## config.mk

```make
export PLATFORM = ihp-sg13g2
export DESIGN_NAME = mem_mc_arb
export DESIGN_NICKNAME = d
export VERILOG_FILES = /design/src/rtl/mem_mc_arb.sv
export SDC_FILE = /design/constraint.sdc
export NUM_CORES = 1
export LEC_CHECK = 0
export BUFFER_PORTS_ARGS = -buffer_cell sg13g2_buf_4
export CORE_AREA = 25 25 270 212
export CTS_BUF_LIST = sg13g2_buf_16
export CTS_CLUSTER_DIAMETER = 50
export DETAILED_ROUTE_END_ITERATION = 7
export DIE_AREA = 0 0 295 237
export PLACE_DENSITY = 0.78
export SLEW_MARGIN = 20
export SYNTH_ARGS = -nofsm -noshare
export SYNTH_HDL_FRONTEND = slang
export SYNTH_SLANG_ARGS = --single-unit
```

## constraint.sdc

```tcl
create_clock -name clk -period 1.5 [get_ports clk]
set_input_delay 0.3 -clock clk [delete_from_list [all_inputs] [get_ports clk]]
set_output_delay 0.3 -clock clk [all_outputs]
set_load 0.01 [all_outputs]
```

## src/rtl/mem_mc_arb.sv

```systemverilog
// mem_mc_arb: NUM_CH requesters share one 2**ADDR_WIDTH x DATA_WIDTH array.
// A round-robin arbiter grants at most one request per cycle. Reads return
// through a fixed-latency pipeline with a one-hot strobe naming the channel.
module mem_mc_arb #(
  parameter int NUM_CH       = 2,
  parameter int ADDR_WIDTH   = 5,
  parameter int DATA_WIDTH   = 8,
  parameter int READ_LATENCY = 2
) (
  input  logic                           clk,
  input  logic                           reset,
  input  logic [NUM_CH-1:0]              req_valid,
  output logic [NUM_CH-1:0]              req_ready,
  input  logic [NUM_CH-1:0]              req_write,
  input  logic [NUM_CH*ADDR_WIDTH-1:0]   req_addr,
  input  logic [NUM_CH*DATA_WIDTH-1:0]   req_wdata,
  output logic [NUM_CH-1:0]              rsp_valid,
  output logic [DATA_WIDTH-1:0]          rsp_data
);

  localparam int PTR_W = (NUM_CH > 1) ? $clog2(NUM_CH) : 1;
  localparam int DEPTH = 1 << ADDR_WIDTH;

  logic [PTR_W-1:0]      ptr_q, ptr_d;
  logic [DATA_WIDTH-1:0] mem_q [DEPTH];

  // Stage 0 is loaded at the read handshake edge; stage READ_LATENCY drives
  // the response, so the strobe appears READ_LATENCY edges after the transfer.
  logic [NUM_CH-1:0]     pipe_vld_q  [READ_LATENCY+1];
  logic [NUM_CH-1:0]     pipe_vld_d  [READ_LATENCY+1];
  logic [DATA_WIDTH-1:0] pipe_data_q [READ_LATENCY+1];
  logic [DATA_WIDTH-1:0] pipe_data_d [READ_LATENCY+1];

  logic [NUM_CH-1:0]     rot;
  logic                  grant_any;
  logic [PTR_W-1:0]      grant_idx;
  logic [NUM_CH-1:0]     grant;
  logic                  sel_write;
  logic [ADDR_WIDTH-1:0] sel_addr;
  logic [DATA_WIDTH-1:0] sel_wdata;

  // Round-robin pick: rotate valids so the pointer channel sits at bit 0,
  // take the first set bit, map it back to a channel index.
  always_comb begin
    rot       = NUM_CH'({req_valid, req_valid} >> ptr_q);
    grant_any = 1'b0;
    grant_idx = '0;
    for (int k = 0; k < NUM_CH; k++) begin
      if (!grant_any && rot[k]) begin
        grant_any = 1'b1;
        grant_idx = PTR_W'((int'(ptr_q) + k) % NUM_CH);
      end
    end
    // No grants while reset is held, so nothing transfers into the array.
    if (reset) grant_any = 1'b0;
    grant     = grant_any ? (NUM_CH'(1) << grant_idx) : '0;
    req_ready = grant;
  end

  // Mux out the granted channel's request and advance the pointer past it.
  always_comb begin
    sel_write = 1'b0;
    sel_addr  = '0;
    sel_wdata = '0;
    for (int c = 0; c < NUM_CH; c++) begin
      if (grant[c]) begin
        sel_write = req_write[c];
        sel_addr  = req_addr[c*ADDR_WIDTH +: ADDR_WIDTH];
        sel_wdata = req_wdata[c*DATA_WIDTH +: DATA_WIDTH];
      end
    end
    ptr_d = ptr_q;
    if (grant_any) ptr_d = PTR_W'((int'(grant_idx) + 1) % NUM_CH);
  end

  // Read pipeline next state: capture pre-edge array contents on a read grant.
  always_comb begin
    pipe_vld_d[0]  = (grant_any && !sel_write) ? grant : '0;
    pipe_data_d[0] = mem_q[sel_addr];
    for (int s = 1; s <= READ_LATENCY; s++) begin
      pipe_vld_d[s]  = pipe_vld_q[s-1];
      pipe_data_d[s] = pipe_data_q[s-1];
    end
  end

  // Control state: pointer and response strobes, flushed by reset.
  always_ff @(posedge clk or posedge reset) begin
    if (reset) begin
      ptr_q      <= '0;
      pipe_vld_q <= '{default: '0};
    end else begin
      ptr_q      <= ptr_d;
      pipe_vld_q <= pipe_vld_d;
    end
  end

  // Datapath state: storage array and read data, never reset.
  always_ff @(posedge clk) begin
    pipe_data_q <= pipe_data_d;
    if (grant_any && sel_write) mem_q[sel_addr] <= sel_wdata;
  end

  assign rsp_valid = pipe_vld_q[READ_LATENCY];
  assign rsp_data  = (|pipe_vld_q[READ_LATENCY]) ? pipe_data_q[READ_LATENCY] : '0;

endmodule

```

Yosys cells after proc, flatten, opt, wreduce, memory -nomap -nowiden --
Memory sizes are Yosys's and may differ from the RTL's. A register that Yosys moved wholly into a read port is not among the register bits. Cells that the tools add are included.
Operators by class: reductions and logical operators 6, muxes and demuxes 16, shifts and indexed selects 2, $add $sub $neg 2
Operator list (count):
- $mux 8 | 3
- $mux 5 | 2
- $mux 1 | 9
- $mux 2 | 2
- $shr 4x1->2 | 1
- $logic_and 1x1->1 | 3
- $add 1x1->1 const B | 2
- $logic_not 1->1 | 2
- $reduce_or 2->1 | 1
- $shl 1x1->2 const A | 1
Storage, ports and cells: register bits after elaboration 23, input bits 32, RAM bits 256, word-level logic and storage cells 33, memories 1
Memory list:
- mem_q | depth 32, bits a word 8, rd ports 1, clocked after Yosys merged registers in 1, wr ports 1, RTL line 25 | logic [DATA_WIDTH-1:0] mem_q [DEPTH];

Longest topological paths before layout --
Gate-level depths: netlist of run 1.
depth after elaboration 12, gate-level depth with buffers 15

Least setup slack after synthesis of run 1 --
Ideal clock, no wire load.
kind input -> register, from input req_valid[0], to register pipe_data_q, in the netlist pipe_data_d[15], read port of mem_q, arrival time 1485 ps, cell stages on the path 13, buffers on the path 5, slack -120 ps, data required time 1364 ps, library setup time 136 ps, cells stage by stage buf_8 > nand2b_2 > buf_8 > a22oi_1 > buf_2 > or2_1 > buf_2 > buf_4 > mux2_1 > a22oi_1 > nand3_1 > nor4_1 > nand4_1
Between the ends: longest elaborated chain between the ends 9
RTL lines:
- from (decl) | RTL line 12 | input logic [NUM_CH-1:0] req_valid,
- $shr 4x1->2 (*) | RTL line 45 | rot = NUM_CH'({req_valid, req_valid} >> ptr_q);
- $mux 1 | RTL line 49 | if (!grant_any && rot[k]) begin
- $logic_not 1->1 | RTL line 49
- $logic_and 1x1->1 | RTL line 49
- $mux 1 | RTL line 49
- $shl 1x1->2 / $mux 1 (equally long branches) | RTL line 56, 55
- $mux 2 (*) | RTL line 56 | grant = grant_any ? (NUM_CH'(1) << grant_idx) : '0;
- $mux 5 | RTL line 66 | if (grant[c]) begin
- $mux 5 (*) | RTL line 66
- to (decl) | RTL line 31 | logic [DATA_WIDTH-1:0] pipe_data_q [READ_LATENCY+1];
Every way passes the cells marked *; elsewhere a longest branch is shown, timed or not. A chain may end at the register's enable or synchronous reset.

Final worst setup path of run 1 --
from register ptr_q, to register pipe_data_q, in the netlist pipe_data_d[11], read port of mem_q
Between the ends: longest elaborated chain between the ends 9
RTL lines:
- from (decl) | RTL line 24 | logic [PTR_W-1:0] ptr_q, ptr_d;
- from (signal assigned) | RTL line 92 | ptr_q <= ptr_d;
- $shr 4x1->2 | RTL line 45
- $mux 1 | RTL line 49
- $logic_not 1->1 | RTL line 49
- $logic_and 1x1->1 | RTL line 49
- $mux 1 | RTL line 49
- $shl 1x1->2 / $mux 1 (equally long branches) | RTL line 56, 55
- $mux 2 (*) | RTL line 56
- $mux 5 | RTL line 66
- $mux 5 (*) | RTL line 66
Marked as above.

==> results.json, run 1 <==
{
  "outcome": "complete, but fails checks",
  "violations": "setup timing",
  "wl_per_cell_um": 33.0,
  "slew_violations": 0,
  "synth_mux_area_share_pct": 4.35,
  "num_rows": 49,
  "finish.utilization_pct": 74.8,
  "num_antenna_cells": 0,
  "power.density_nw_per_um2": 608,
  "clkTransAtPathRegs_ns": 0.02,
  "worstPathArrival_ns": 1.97,
  "cts_made_buffers": 48,
  "cp_max_fo": 7,
  "final_common_cell": "dfrbpq_1",
  "slew_headroom_pct": 85.5,
  "synth-xor-area-share_pct": 0,
  "grt_pass1_vias": 12000,
  "syn2layout_area_growth_pct": 38.0,
  "drcViolationCount": 0,
  "drv_fanout": 0,
  "grt_start_max_net_pins": 9,
  "cp-end-kind": "register",
  "die_w_um": 295,
  "synth_area_um2": 24500,
  "cts_buffer_depth": 3,
  "drive_above_1_share_pct": 24.9,
  "coreArea_um2": 45300,
  "clk_latency_ns": 0.27,
  "place_congestion": 0.550,
  "grt_pass1_wl_um": 91900,
  "drt_iter0_markers": 1149,
  "hold_buffers": 0,
  "irDropWorstVdd_mv": 14.0,
  "fmax_ghz": 0.524,
  "htree_levels": 3,
  "synth_comb_area_leader": "simple AND/OR/NAND/NOR gates",
  "hpwl_um": 46200,
  "worstMarginPinSlew_ns": 0.364,
  "first_pass_iters": 5,
  "antenna_left": 0,
  "hold_class": "input pin to register",
  "start_util_pct": 54.2,
  "cts_tree": "built",
  "yosys.area.top_type": "dfrbpq_1",
  "setup_tns_ns": -49.76,
  "netlist_instances": 1344,
  "antenna_found_initial": 0,
  "die_h_um": 237,
  "grt_usage_pct": 11.7,
  "skew_ns": 0.00690,
  "wl_um": 65700,
  "setup_slack_ns": -0.409,
  "io_pins": 44,
  "setup_viol": 265,
  "root_buffer": "buf_16",
  "ys_seq_area_share_pct": 57.3,
  "crit_required_ns": 1.57,
  "p_leak_nw": 1040,
  "maxCapViolations": 0,
  "port_buffers": 43,
  "vias": 12600,
  "taps": 0,
  "timing.setup.critical_path_class": "register to register",
  "yosys_warnings": 1,
  "synth_simple_gate_area_share_pct": 16.6,
  "finalWorstPathRequiredPeriod_ns": 1.91,
  "rsz0062_at_grt": "yes",
  "critical_path.startpoint_type": "register",
  "synth_top_cell_area_share_pct": 57.3,
  "dieArea_um2": 69900,
  "final_nets": 2010,
  "avgViaCountPerCell": 6.34,
  "synth_compound_area_share_pct": 15.0,
  "synth.distinct_cells": 34,
  "cts_sinks": 287,
  "hold_viol": 0,
  "synth_top_cells_by_area": "dfrbpq_1 57%, o21ai_1 9.7%, nand2_1 8.0%",
  "ys_ff_latch": 287,
  "gr-total-overflow": 0,
  "fin_crit_sh_pct": 127,
  "avgSynthCellArea_um2": 18.3,
  "final_cell_mix": "286 x dfrbpq_1, 280 x tiehi, 261 x o21ai_1"
}
-- cells in the mapped netlist --
library cell,count
a21o_1,3
a21oi_1,45
a21oi_2,2
a221oi_1,13
a22oi_1,59
and2_1,24
and3_1,2
buf_1,38
buf_2,28
buf_4,32
buf_8,27
dfrbpq_1,287
inv_1,4
mux2_1,42
mux4_1,8
nand2_1,269
nand2_2,31
nand2b_1,1
nand2b_2,3
nand3_1,63
nand3b_1,1
nand4_1,16
nor2_1,44
nor2_2,7
nor2b_1,15
nor3_1,9
nor3_2,1
nor4_1,1
nor4_2,1
o21ai_1,261
or2_1,4
or3_1,1
or4_1,1
tiehi,1
-- report_power, final --
| group | internal [mW] | switching, mW |
|---|---|---|
| clock | 4.88 | 2.46 |
| sequential | 11.2 | 0.240 |
| combinational | 0.828 | 0.981 |
| total | 16.9 | 3.68 |
-- per-layer routing --
metal / routed length [um] / GRT usage, % / up-vias
Metal5: 143 / 0 / -
Metal4: 5710 / 0.948 / 24
Metal3: 29800 / 19.6 / 797
Metal2: 30000 / 26.9 / 5879
Metal1: - / - / 5910
-- worst paths after layout --
check                                startpoint              end  slack (ns)  cells past startpoint
worst max register to register            ptr_q  pipe_data_d[11]       -0.41                     12
worst min register to register  pipe_data_d[11]   pipe_data_d[3]        0.19                      0
worst min-delay path               req_write[1]    pipe_vld_d[3]        0.18                      2
worst max-delay path                      ptr_q  pipe_data_d[11]       -0.41                     12
min in group asynchronous                 reset            ptr_q        0.62                      4
max in group asynchronous                 reset    pipe_vld_d[1]        0.86                      4
-- repair_timing --
| item | CTS | global route |
|---|---|---|
| endpoints found under the setup margin | 264 | 265 |
| pin swaps | 56 | 65 |
| gates resized for setup | 150 | 85 |
| setup buffers | 43 | 35 |
-- critical path, cell delays in order, from the launching register on --
cell	delay [ns]
dfrbpq_2	0.19
nand2b_2	0.11
a22oi_1	0.07
buf_2	0.11
buf_2	0.11
nor2_2	0.09
buf_8	0.11
buf_8	0.09
buf_4	0.10
mux4_1	0.17
a221oi_1	0.20
buf_2	0.13
nand4_1	0.22
-- logic make-up (layout without fill, tap and decap cells) --
group                  count (synthesis)  in the layout
AOI/OAI and AO/OA                    383            383
buffers and inverters                129            495
DFF                                  287            287
muxes                                 50             50
other                                  1            280
and+or+nand+nor                      494            494
-- area by class of cell --
type,count,area [um^2]
Timing Repair Buffer,430,6140
Clock buffer,50,2270
Inverter,4,23.6
Multi-Input combinational cell,927,9240
Tie cell,280,2030
Clock inverter,11,76.2
Fill cell,1743,11400
Sequential cell,287,14100
-- flip-flops by register name, summed over array words and instances (netlist names) --
name         cells
pipe_data_d     16
ptr_q            1
pipe_vld_d       4
pipe_data_q      8
rsp_valid        2
mem_q          256
-- per-stage QoR --
step / power, mW / setup slack [ns] / hold WS [ns] / instances / area (um^2)
2_1_floorplan: 12.3 / -0.0592 / 0.184 / 1623 / 26900
3_3_place_gp: 12.9 / -0.554 / 0.184 / 1853 / 29200
3_5_place_dp: 12.9 / -0.590 / 0.186 / 1853 / 29200
4_1_cts: 20.4 / -0.357 / 0.142 / 1955 / 33000
5_1_grt: 21.0 / -0.476 / 0.138 / 1989 / 33800
6_report: 20.6 / -0.409 / 0.177 / 1989 / 33800
Note: power is estimated with default switching activity, not from simulation.
==> inputs of run 2 (changes only) <==
--- a/config.mk
+++ b/config.mk
@@ -5,13 +5,14 @@
 export SDC_FILE = /design/constraint.sdc
 export NUM_CORES = 1
 export LEC_CHECK = 0
+export ABC_AREA = 1
 export BUFFER_PORTS_ARGS = -buffer_cell sg13g2_buf_4
-export CORE_AREA = 25 25 270 212
+export CORE_AREA = 25 25 274 215
 export CTS_BUF_LIST = sg13g2_buf_16
 export CTS_CLUSTER_DIAMETER = 50
 export DETAILED_ROUTE_END_ITERATION = 7
-export DIE_AREA = 0 0 295 237
-export PLACE_DENSITY = 0.78
+export DIE_AREA = 0 0 299 240
+export PLACE_DENSITY = 0.75
 export SLEW_MARGIN = 20
 export SYNTH_ARGS = -nofsm -noshare
 export SYNTH_HDL_FRONTEND = slang
==> constraint.sdc (replaced) <==
create_clock -name clk -period 2.4 [get_ports clk]
set_input_delay 0.48 -clock clk [delete_from_list [all_inputs] [get_ports clk]]
set_output_delay 0.48 -clock clk [all_outputs]
set_load 0.01 [all_outputs]
==> results.json, run 2 <==
{
  "outcome": "completed",
  "die_w_um": 299,
  "largest_register_ffs": 256,
  "avgSynthCellArea_um2": 16.0,
  "fin_crit_sh_pct": 85.5,
  "cts_buffer_depth": 3,
  "slew_headroom_pct": 77.8,
  "cp_cell_sequence": "buf_4, inv_4, nor2b_2, nand3_1, nand2_1, inv_1, nand2_1, nor2_1, buf_2, nand2_2, buf_1, o21ai_1",
  "syn2layout_area_growth_pct": 19.7,
  "start_util_pct": 55.2,
  "maxCapViolations": 0,
  "grt_pass1_wl_um": 76000,
  "whs_endpoint": "pipe_data_q[1]",
  "synth_compound_area_share_pct": 9.69,
  "top_register": "mem_q",
  "final_nets": 2058,
  "stdcell_count": 2039,
  "hold_class": "register to register",
  "skew_ns": 0.00537,
  "hold_buffers": 0,
  "gr-total-overflow": 0,
  "wl_um": 48800,
  "power.total_mw": 12.5,
  "num_rows": 49,
  "final_common_cell": "nand2_1",
  "yosys_warnings": 1,
  "cp_max_fo": 8,
  "slowest_delay_ns": 0.32,
  "grt_pass1_vias": 11200,
  "cp_common_cell": "nand2_1",
  "wl_per_cell_um": 23.9,
  "num_antenna_cells": 0,
  "root_buffer": "buf_16",
  "place_ws_ns": 0.0933,
  "hpwl_um": 37300,
  "synth.distinct_cells": 23,
  "grt_start_max_net_pins": 9,
  "hold-worst-slack_ns": 0.190,
  "yosys.area.top_type": "dfrbpq_1",
  "synth_comb_area_leader": "simple AND/OR/NAND/NOR gates",
  "synth-xor-area-share_pct": 0,
  "synth.most_common_cell": "nand2_1",
  "synth_simple_gate_area_share_pct": 28.6,
  "netlist_instances": 1587,
  "fmax_ghz": 0.487,
  "worstRegToRegCells": 12,
  "r2r_setup_slack_ns": 0.45,
  "drcViolationCount": 0,
  "crit_required_ns": 2.53,
  "setup_tns_ns": 0,
  "io_pins": 44,
  "critPathSlowestCell": "nand2_1",
  "p_leak_nw": 1150,
  "critical_path.startpoint_type": "input pin",
  "drt_iter0_markers": 581,
  "synth_mux_area_share_pct": 0,
  "setup_viol": 0,
  "port_buffers": 43,
  "worstMarginPinSlew_ns": 0.556,
  "cts_made_buffers": 49,
  "htree_levels": 3,
  "worstPathArrival_ns": 2.18,
  "avgViaCountPerCell": 5.37,
  "synth_area_um2": 25400,
  "hp-start": "pipe_data_d[1]",
  "antenna_found_initial": 0,
  "vias": 11000,
  "final.fill_count": 2252,
  "setup_slack_ns": 0.347,
  "finalWorstPathRequiredPeriod_ns": 2.05,
  "ys_seq_area_share_pct": 55.4,
  "timing.rr.start": "ptr_q",
  "ys.flop_type": "dfrbpq_1",
  "synth_common_cells": "427 x nand2_1, 287 x dfrbpq_1, 259 x o21ai_1, 258 x nor2b_1, 150 x nor2_1",
  "clkTransAtPathRegs_ns": 0.02,
  "place_area_um2": 28000,
  "synth_top_cell_area_share_pct": 55.4,
  "finalInstanceArea_um2": 30400,
  "antenna_left": 0,
  "finish.utilization_pct": 66.1,
  "synth_top_cells_by_area": "dfrbpq_1 55%, nand2_1 12%, o21ai_1 9.3%",
  "final_cell_mix": "427 x nand2_1, 287 x dfrbpq_1, 280 x tiehi",
  "cts_setup_buffers": 0,
  "ys_ff_latch": 287,
  "coreArea_um2": 46000,
  "clk_latency_ns": 0.26,
  "placedCellCount": 1975,
  "drive_above_1_share_pct": 9.17,
  "rsz0062_at_grt": "no",
  "hold-path-cell-count": 0,
  "power.density_nw_per_um2": 413,
  "die_h_um": 240,
  "taps": 0,
  "cp-end-kind": "register",
  "irDropWorstVdd_mv": 11.6,
  "hold_viol": 0,
  "cts_resized": 0,
  "place_congestion": 0.501,
  "cts_sinks": 287,
  "dieArea_um2": 71800,
  "slew_violations": 0,
  "first_pass_iters": 4,
  "drv_fanout": 0,
  "grt_usage_pct": 8.99,
  "reg2reg_to": "mem_q[30][1]",
  "cts_tree": "built",
  "timing.setup.critical_path_class": "input pin to register"
}
run 2: cell types whose count changed after synthesis, sizes merged, moves of 23 or more:
cell	before	now
a21oi	47	0
a22oi	59	10
and2	24	1
mux2	42	0
nand2	300	468
nand3	63	3
nor2	51	158
nor2b	15	259
run 2: where the power goes:
group          total, mW  internal, mW  switching, mW
logic              0.849         0.346          0.503
registers           7.12          7.01          0.110
clock network       4.56          3.06           1.50
run 2: per-layer routing:
metal / share of wire [%] / global-route usage [%] / wire length, um / up-vias
Metal5: 0.17 / 0 / 83 / -
Metal4: 2.5 / 0.119 / 1220 / 6
Metal3: 48 / 15.9 / 23600 / 166
Metal2: 49 / 20.3 / 23900 / 4916
Metal1: - / - / - / 5867
run 2: kinds of logic (layout without fill, tap and decap cells):
logic type | after synthesis | in the layout
AOI/OAI and AO/OA | 269 | 269
buffers and inverters | 127 | 300
DFF | 287 | 287
other | 1 | 280
and+or+nand+nor | 903 | 903
run 2: worst max-delay path by stage:
stage                             from           end  slack, ns  depth (start not counted)
after floorplan                  reset  mem_q[24][7]       0.75                         11
after detailed placement         reset  mem_q[30][1]       0.09                         12
after global placement           reset  mem_q[30][0]       0.11                         12
after CTS                        reset  mem_q[30][1]       0.39                         12
final                            reset  mem_q[30][1]       0.35                         12
after global routing      req_valid[1]  mem_q[30][1]       0.19                         12
run 2: area by class of cell:
class                   instances  area [um^2]  share of cell area [%]
tie cells                     280         2030                    6.69
clock buffers                  50         2270                    7.47
flip-flops and latches        287        14100                    46.3
multi-input cells            1172         9730                    32.0
inverters                      16          111                   0.364
clock inverters                14          105                   0.346
repair buffers                220         2070                    6.82
run 2: critical path: cells and delay by family:
family	cells	cell delay, ns
AO/OA/AOI/OAI	1	0.11
buffers and inverters	5	0.64
AND/OR/NAND/NOR	6	0.95
